## config.mk

```make
export PLATFORM = asap7
export DESIGN_NAME = hazard_tracker
export DESIGN_NICKNAME = d
export VERILOG_FILES = /design/src/rtl/hazard_tracker.sv
export SDC_FILE = /design/constraint.sdc
export NUM_CORES = 1
export LEC_CHECK = 0
export BUFFER_PORTS_ARGS = -buffer_cell BUFx2_ASAP7_75t_R
export CORE_UTILIZATION = 55
export CORNER = BC
export CTS_CLUSTER_SIZE = 25
export DETAILED_ROUTE_END_ITERATION = 10
export HOLD_SLACK_MARGIN = 8.0
export PLACE_DENSITY = 0.89
export SYNTH_ARGS = -nofsm -noshare
export SYNTH_HDL_FRONTEND = slang
export SYNTH_SLANG_ARGS = --single-unit
```

## constraint.sdc

```tcl
# times in ps, capacitances in fF
create_clock -name clk -period 290 [get_ports clk]
set_input_delay 14.5 -clock clk [delete_from_list [all_inputs] [get_ports clk]]
set_output_delay 14.5 -clock clk [all_outputs]
set_load 2 [all_outputs]
```

## src/rtl/hazard_tracker.sv

```systemverilog
// ---------------------------------------------------------------------------
// hazard_tracker
//
// Hazard-resolution stage sitting right after the D-stage address/timing
// calculator of the 5-stage MIPS pipeline. Every write that leaves D is
// tracked through E, M and W together with its Tnew countdown. The D-stage
// operand reads are checked against those in-flight writes to decide whether
// the front end must stall and where each operand should be forwarded from.
//
// Parameters
//   TUSE_NONE : Tuse code meaning "this operand is not read"
//   CNT_W     : width of the stall performance counter
//
// Ports
//   clk          in   pipeline clock, rising edge
//   reset        in   asynchronous active-low reset
//   RAddr0/1     in   D-stage operand register addresses (Rs / Rt)
//   Tuse_RAddr0/1 in  cycles from D until each operand is consumed
//   WAddr        in   D-stage destination register (0 = no write)
//   Tnew_WAddr   in   cycles from E entry until the result exists
//   Stall        out  freeze F/D and inject a bubble into E
//   FwdSel0/1    out  D-stage operand source: 0 RF, 1 E, 2 M, 3 W
//   StallCnt     out  number of cycles in which Stall was high (wraps)
// ---------------------------------------------------------------------------
module hazard_tracker #(
    parameter logic [2:0]  TUSE_NONE = 3'd7,
    parameter int unsigned CNT_W     = 32
) (
    input  logic             clk,
    input  logic             reset,
    input  logic [4:0]       RAddr0,
    input  logic [4:0]       RAddr1,
    input  logic [2:0]       Tuse_RAddr0,
    input  logic [2:0]       Tuse_RAddr1,
    input  logic [4:0]       WAddr,
    input  logic [2:0]       Tnew_WAddr,
    output logic             Stall,
    output logic [1:0]       FwdSel0,
    output logic [1:0]       FwdSel1,
    output logic [CNT_W-1:0] StallCnt
);

    // Stage slots: write address and remaining Tnew for E, M and W.
    logic [4:0]       e_wa_r, m_wa_r, w_wa_r;
    logic [2:0]       e_tn_r, m_tn_r, w_tn_r;
    logic [CNT_W-1:0] stall_cnt_r;

    // {hazard, forward select} for each operand.
    logic [2:0]       res0_s, res1_s;
    logic             stall_s;

    // Saturating 3-bit decrement of the Tnew countdown.
    function automatic logic [2:0] dec(input logic [2:0] x);
        logic [2:0] r;
        if (x == 3'd0) begin
            r = 3'd0;
        end else begin
            r = x - 3'd1;
        end
        return r;
    endfunction

    // Outcome for a matching slot: hazard if the result is later than the
    // consumer needs it; forward only once the value actually exists.
    function automatic logic [2:0] pick(input logic [2:0] tn,
                                        input logic [2:0] tuse,
                                        input logic [1:0] code);
        logic [2:0] r;
        r[2] = (tn > tuse);
        if (tn == 3'd0) begin
            r[1:0] = code;
        end else begin
            r[1:0] = 2'd0;
        end
        return r;
    endfunction

    // Youngest-first search (E, then M, then W). $0 and unused operands
    // never match, so they can neither stall nor forward.
    function automatic logic [2:0] resolve(input logic [4:0] raddr,
                                           input logic [2:0] tuse,
                                           input logic [4:0] ewa, input logic [2:0] etn,
                                           input logic [4:0] mwa, input logic [2:0] mtn,
                                           input logic [4:0] wwa, input logic [2:0] wtn);
        logic       active;
        logic [2:0] r;
        active = (raddr != 5'd0) && (tuse != TUSE_NONE);
        if (active && (ewa != 5'd0) && (ewa == raddr)) begin
            r = pick(etn, tuse, 2'd1);
        end else if (active && (mwa != 5'd0) && (mwa == raddr)) begin
            r = pick(mtn, tuse, 2'd2);
        end else if (active && (wwa != 5'd0) && (wwa == raddr)) begin
            r = pick(wtn, tuse, 2'd3);
        end else begin
            r = 3'b000;
        end
        return r;
    endfunction

    // Combinational hazard detection and forward selection for both operands.
    always_comb begin
        res0_s  = resolve(RAddr0, Tuse_RAddr0, e_wa_r, e_tn_r, m_wa_r, m_tn_r, w_wa_r, w_tn_r);
        res1_s  = resolve(RAddr1, Tuse_RAddr1, e_wa_r, e_tn_r, m_wa_r, m_tn_r, w_wa_r, w_tn_r);
        stall_s = res0_s[2] | res1_s[2];
    end

    // Pipeline slot advance; a stall turns the E entry into a bubble.
    always_ff @(posedge clk or negedge reset) begin
        if (!reset) begin
            e_wa_r <= 5'd0;
            e_tn_r <= 3'd0;
            m_wa_r <= 5'd0;
            m_tn_r <= 3'd0;
            w_wa_r <= 5'd0;
            w_tn_r <= 3'd0;
        end else begin
            w_wa_r <= m_wa_r;
            w_tn_r <= dec(m_tn_r);
            m_wa_r <= e_wa_r;
            m_tn_r <= dec(e_tn_r);
            if (stall_s) begin
                e_wa_r <= 5'd0;
                e_tn_r <= 3'd0;
            end else begin
                e_wa_r <= WAddr;
                e_tn_r <= Tnew_WAddr;
            end
        end
    end

    // Stall performance counter, wraps naturally at 2^CNT_W.
    always_ff @(posedge clk or negedge reset) begin
        if (!reset) begin
            stall_cnt_r <= {CNT_W{1'b0}};
        end else if (stall_s) begin
            stall_cnt_r <= stall_cnt_r + {{(CNT_W-1){1'b0}}, 1'b1};
        end else begin
            stall_cnt_r <= stall_cnt_r;
        end
    end

    assign Stall    = stall_s;
    assign FwdSel0  = res0_s[1:0];
    assign FwdSel1  = res1_s[1:0];
    assign StallCnt = stall_cnt_r;

endmodule

```

# After elaboration in Yosys (flattened, before gate mapping)
# Index checks and enable logic that the tools add are counted.
# word_totals
regBits,56
latch_bits,0
mem_bits_rw,0
mem_bits_ro,0
input_bits,26
output_inout_bits,37
word_cells,60
n_memories,0
# classes
n_addsub,3
n_mul,0
div,0
order_cmp,6
eq_ne,8
shift,0
muxes,13
bitwise,1
reduce_logical,22
# ops
operator,count
"32-bit by 1-bit adder with 32-bit output, second input constant",1
5-bit equality test,6
3-bit 2-to-1 mux,9
5-bit nonzero test,5
3-bit > comparator,6
1-bit logical AND,14
3-bit zero test,3
"3-bit inequality test, second input constant",2
"3-bit by 1-bit subtractor with 3-bit output, second input constant",2
5-bit 2-to-1 mux,1
2-bit 2-to-1 mux,2
1-bit 2-to-1 mux,1
1-bit bitwise OR,1

# Longest topological paths before layout
# logic_depth
word_depth,9
depth_mapped,11
mapped_depth_nobuf,9

# Worst setup path before layout
# OpenSTA, ideal clock, no wires.
# synth_timing
kind,register to register
start,reg stall_cnt_r[1] (netlist: StallCnt[1])
end,reg stall_cnt_r[29] (netlist: StallCnt[29])
setup_time_ps,15.3
arrival_ps,266.8
t_required_ps,274.7
setup_slack_ps,7.9
stages_incl_launch_ff,9
n_path_buf,1
synth_period_minus_slack_ps,282.1
path_cell_list,DFFASRHQNx1 > OR4x1 > OR3x2 > OR5x1 > OR3x2 > OR3x2 > BUFx6f > OR5x1 > XNOR2x1
# synth_between
elab_chain_cells,1
# synth_lines
element,line_no,rtl
from (decl),46,logic [CNT_W-1:0] stall_cnt_r;
from (signal assigned),134,stall_cnt_r <= {CNT_W{1'b0}};
from (signal assigned),136,"stall_cnt_r <= stall_cnt_r + {{(CNT_W-1){1'b0}}, 1'b1};"
from (signal assigned),138,stall_cnt_r <= stall_cnt_r;
32-bit by 1-bit adder with 32-bit output,136,
# No other way between the ends.
# A chain may end at the register's enable or synchronous reset.

# Worst setup path in the final report
# layout_timing
start,reg w_wa_r[4]
end,reg stall_cnt_r[9] (netlist: StallCnt[9])
# layout_between
elab_chain_cells,7
elab_cells_between_ends,14
cone_classes,eq/ne (2); mux (6); bitwise (1); reduce/logical (5)
# layout_lines
element,line_no,rtl
from (decl),44,"logic [4:0] e_wa_r, m_wa_r, w_wa_r;"
from (signal assigned),117,w_wa_r <= m_wa_r;
5-bit nonzero test,92,end else if (active && (wwa != 5'd0) && (wwa == raddr)) begin
1-bit logical AND (2 in a row),92,
3-bit 2-to-1 mux,92,
3-bit 2-to-1 mux,90,end else if (active && (mwa != 5'd0) && (mwa == raddr)) begin
3-bit 2-to-1 mux,88,if (active && (ewa != 5'd0) && (ewa == raddr)) begin
1-bit bitwise OR *,104,stall_s = res0_s[2] | res1_s[2];
# Every way passes the cells marked *; elsewhere a longest branch is shown, timed or not.

==> flow_summary.json <==
{
  "setup_viol": 10,
  "maxSlewHeadroom_pct": 37.84,
  "worstSetupStartpointType": "flip-flop",
  "avgSynthCellArea_um2": 0.1539,
  "seqPwrFrac_pct": 43.0,
  "cts_made_buffers": 5,
  "r2r_setup_slack_ps": -7,
  "synthTopCellsByArea": "DFFASRHQNx1 45%, XNOR2x2 12%, INVx1 5.2%",
  "clkLatencyLatePin_ps": 45,
  "cts-root-buf": "BUFx2",
  "switching_share_pct": 36.26,
  "setup_slack_ps": -6.579,
  "path_cells": "XNOR2x2 -> OR4x1 -> OR3x1 -> OR4x1 -> AO31x2 -> OA21x2 -> BUFx12f -> BUFx12f -> OR5x1 -> XNOR2x2",
  "fillers": 392,
  "ant_nets": 0,
  "skew_ps": 5.114,
  "drt-total-wl_um": 898,
  "path_delay_family": "simple AND/OR/NAND/NOR gates",
  "rows": 34,
  "yosys_most_used_dff": "DFFASRHQNx1",
  "grt_pass1_vias": 3166,
  "leakagePower_nw": 34.24,
  "clock-sinks": 56,
  "area.growth.synth_to_final_pct": 27.09,
  "netlist_area_um2": 47.25,
  "grt_max_degree": 57,
  "maxCapViolCount": 0,
  "fin_util_pct": 70.85,
  "die_area_um2": 127.0,
  "synthTopCellsByCount": "56 x DFFASRHQNx1, 56 x INVx1, 36 x XNOR2x2",
  "vias_per_cell": 6.317,
  "drtPass1Iterations": 2,
  "power.switching_mw": 0.2500,
  "setup_tns_ps": -26.83,
  "p_int_mw": 0.4393,
  "fp.dieH_um": 11.27,
  "fmax_ghz": 3.372,
  "path_clk_slew_ps": 39,
  "cts_tree": "done",
  "tightest_slew_ps": 198.9,
  "remaining_drc_errors": 0,
  "n_antenna_cell": 0,
  "clockBufferDepth": 2,
  "fp.coreArea_um2": 84.77,
  "period_needed_ps": 296.6,
  "clock_power_share_pct": 19.2,
  "gp_congestion": 0.5568,
  "layout-drive-gt1-share_pct": 46.24,
  "min_path_type": "in -> async",
  "ys_seq_area_share_pct": 44.92,
  "critPathBufInv": 2,
  "grt_setup_unrepaired": "true",
  "r2r-start": "w_wa_r[4]",
  "hold_viol_final": 0,
  "start_util_pct": 55.75,
  "cts_max_level": 2,
  "syn_inst": 307,
  "top_level_ports": 63,
  "regToRegEndpoint": "StallCnt[9]",
  "overflow": 0,
  "p_total_mw": 0.6893,
  "cp.required_ps": 322,
  "r2r_cells": 10,
  "grt_pass1_wl_mm": 1.449,
  "p_comb_share_pct": 37.8,
  "yosysTopAreaCell": "DFFASRHQNx1",
  "fin_nets": 490,
  "grt_usage_pct": 8.913,
  "violations": "setup timing",
  "wire_per_inst_um": 1.685,
  "slew_viol_final": 0,
  "dp_hpwl_um": 642.9,
  "cp_max_fo": 12,
  "finalCritPeriodShare_pct": 102.3,
  "crit_path_end_kind": "flip-flop",
  "power_density_nw_per_um2": 11480,
  "synth.distinct_cells": 31,
  "hold_ws_ps": 2.132,
  "slowest_stage": "DFFASRHQNx1",
  "critical_path_class": "reg -> reg",
  "cp_num_cells": 10,
  "drt_iter0_markers": 54,
  "peakVddDrop_uv": 3637,
  "yosys_warnings": 1,
  "portBuffers": 62,
  "slowest_delay_ps": 54,
  "synth_top_area_share_pct": 44.92,
  "status": "finished, violations left",
  "vias": 3367,
  "arrival_ps": 329,
  "async_flop_share_pct": 100.0,
  "die_x_um": 11.27,
  "yosys_register_bits": 56
}
power groups by stage:
stage / registers (mW) / logic [mW] / clock network, mW
detailed placement: 0.304 / 0.231 / 0
global placement: 0.302 / 0.227 / 0
floorplan: 0.299 / 0.170 / 0
CTS: 0.296 / 0.257 / 0.134
global route: 0.299 / 0.270 / 0.142
finish: 0.297 / 0.261 / 0.132
sequential cells by signal, summed over array words and instances (netlist names):
register	count
StallCnt	32
e_wa_r	5
m_wa_r	5
w_wa_r	5
e_tn_r	3
m_tn_r	3
w_tn_r	3
cell families (layout without fill, tap and decap cells):
group / count (synthesis) / after routing / share of synthesized area, %
compound gates: 22 / 22 / 5.523
xor+xnor: 58 / 58 / 19.90
fa+ha+maj: 9 / 9 / 2.499
buf+inv: 65 / 168 / 6.726
flops: 56 / 56 / 44.92
other cells: 1 / 56 / 0.09256
simple gates: 96 / 96 / 20.33
stage by stage:
stage | setup WS (ps) | std cells | area (µm²)
2_1_floorplan | 7.858 | 362 | 49.66
3_3_place_gp | 8.890 | 491 | 56.19
3_5_place_dp | 5.965 | 491 | 56.19
4_1_cts | -2.947 | 530 | 59.79
5_1_grt | -13.18 | 533 | 60.06
6_report | -6.579 | 533 | 60.06
placed cells by master, fill, tap and decap left out:
cell / Yosys / final
AND2x2: 15 / 15
AND3x1: 4 / 4
AND4x1: 4 / 4
AND5x1: 7 / 6
AND5x2: 0 / 1
AO21x1: 4 / 4
AO31x2: 1 / 1
AOI211x1: 1 / 1
AOI21x1: 3 / 3
BUFx12f: 0 / 2
BUFx2: 8 / 91
BUFx3: 0 / 14
BUFx4: 0 / 1
BUFx6f: 1 / 1
DFFASRHQNx1: 56 / 56
INVx1: 56 / 54
INVx2: 0 / 1
INVx3: 0 / 2
INVx5: 0 / 2
MAJx2: 9 / 9
NAND2x1: 5 / 5
NAND3x1: 3 / 3
NOR2x1: 5 / 5
OA211x2: 2 / 2
OA21x2: 5 / 5
OA222x2: 1 / 1
OAI21x1: 5 / 5
OR2x2: 6 / 6
OR3x1: 11 / 11
OR3x2: 6 / 6
OR3x4: 1 / 1
OR4x1: 17 / 16
OR4x2: 2 / 3
OR5x1: 10 / 10
TIEHIx1: 1 / 56
XNOR2x1: 7 / 7
XNOR2x2: 36 / 36
XOR2x2: 15 / 15
worst max path at each step:
| stage | slack (ps) | endpoint | from |
|---|---|---|---|
| 6_report | -7 | StallCnt[9] | w_wa_r[4] |
| 5_1_grt | -13 | Stall | e_wa_r[3] |
| 4_1_cts | -3 | StallCnt[9] | w_wa_r[0] |
| 3_5_place_dp | 6 | StallCnt[26] | StallCnt[3] |
| 3_3_place_gp | 9 | StallCnt[22] | StallCnt[3] |
| 2_1_floorplan | 8 | StallCnt[29] | StallCnt[1] |
layer usage:
layer,routed length (µm),vias to the layer above,global-route usage (%),share of wire [%]
M7,0,-,0,0
M6,0,0,0,0
M5,24,0,2.245,2.7
M4,114,29,2.971,13
M3,465,243,18.86,52
M2,293,1834,19.43,33
M1,-,1261,-,-
cell type report:
class / count / area, µm² / share of cell area, %
Inverter: 56 / 2.493 / 4.151
Tap cell: 68 / 1.983 / 3.302
Tie cell: 56 / 2.449 / 4.079
Clock buffer: 5 / 0.3645 / 0.6069
Timing Repair Buffer: 104 / 8.267 / 13.77
Sequential cell: 56 / 21.23 / 35.35
Clock inverter: 3 / 0.2770 / 0.4613
Multi-Input combinational cell: 185 / 22.99 / 38.29
repair_timing:
action | in CTS | in global routing
cloned | 1 | 0
gates resized for setup | 9 | 0
hold endpoints to repair | 46 | 0
hold buffers | 25 | 0
endpoints found under the setup margin | 3 | 17
setup buffers | 5 | 3
pin swaps | 12 | 10
Note: power is estimated with default switching activity, not from simulation.
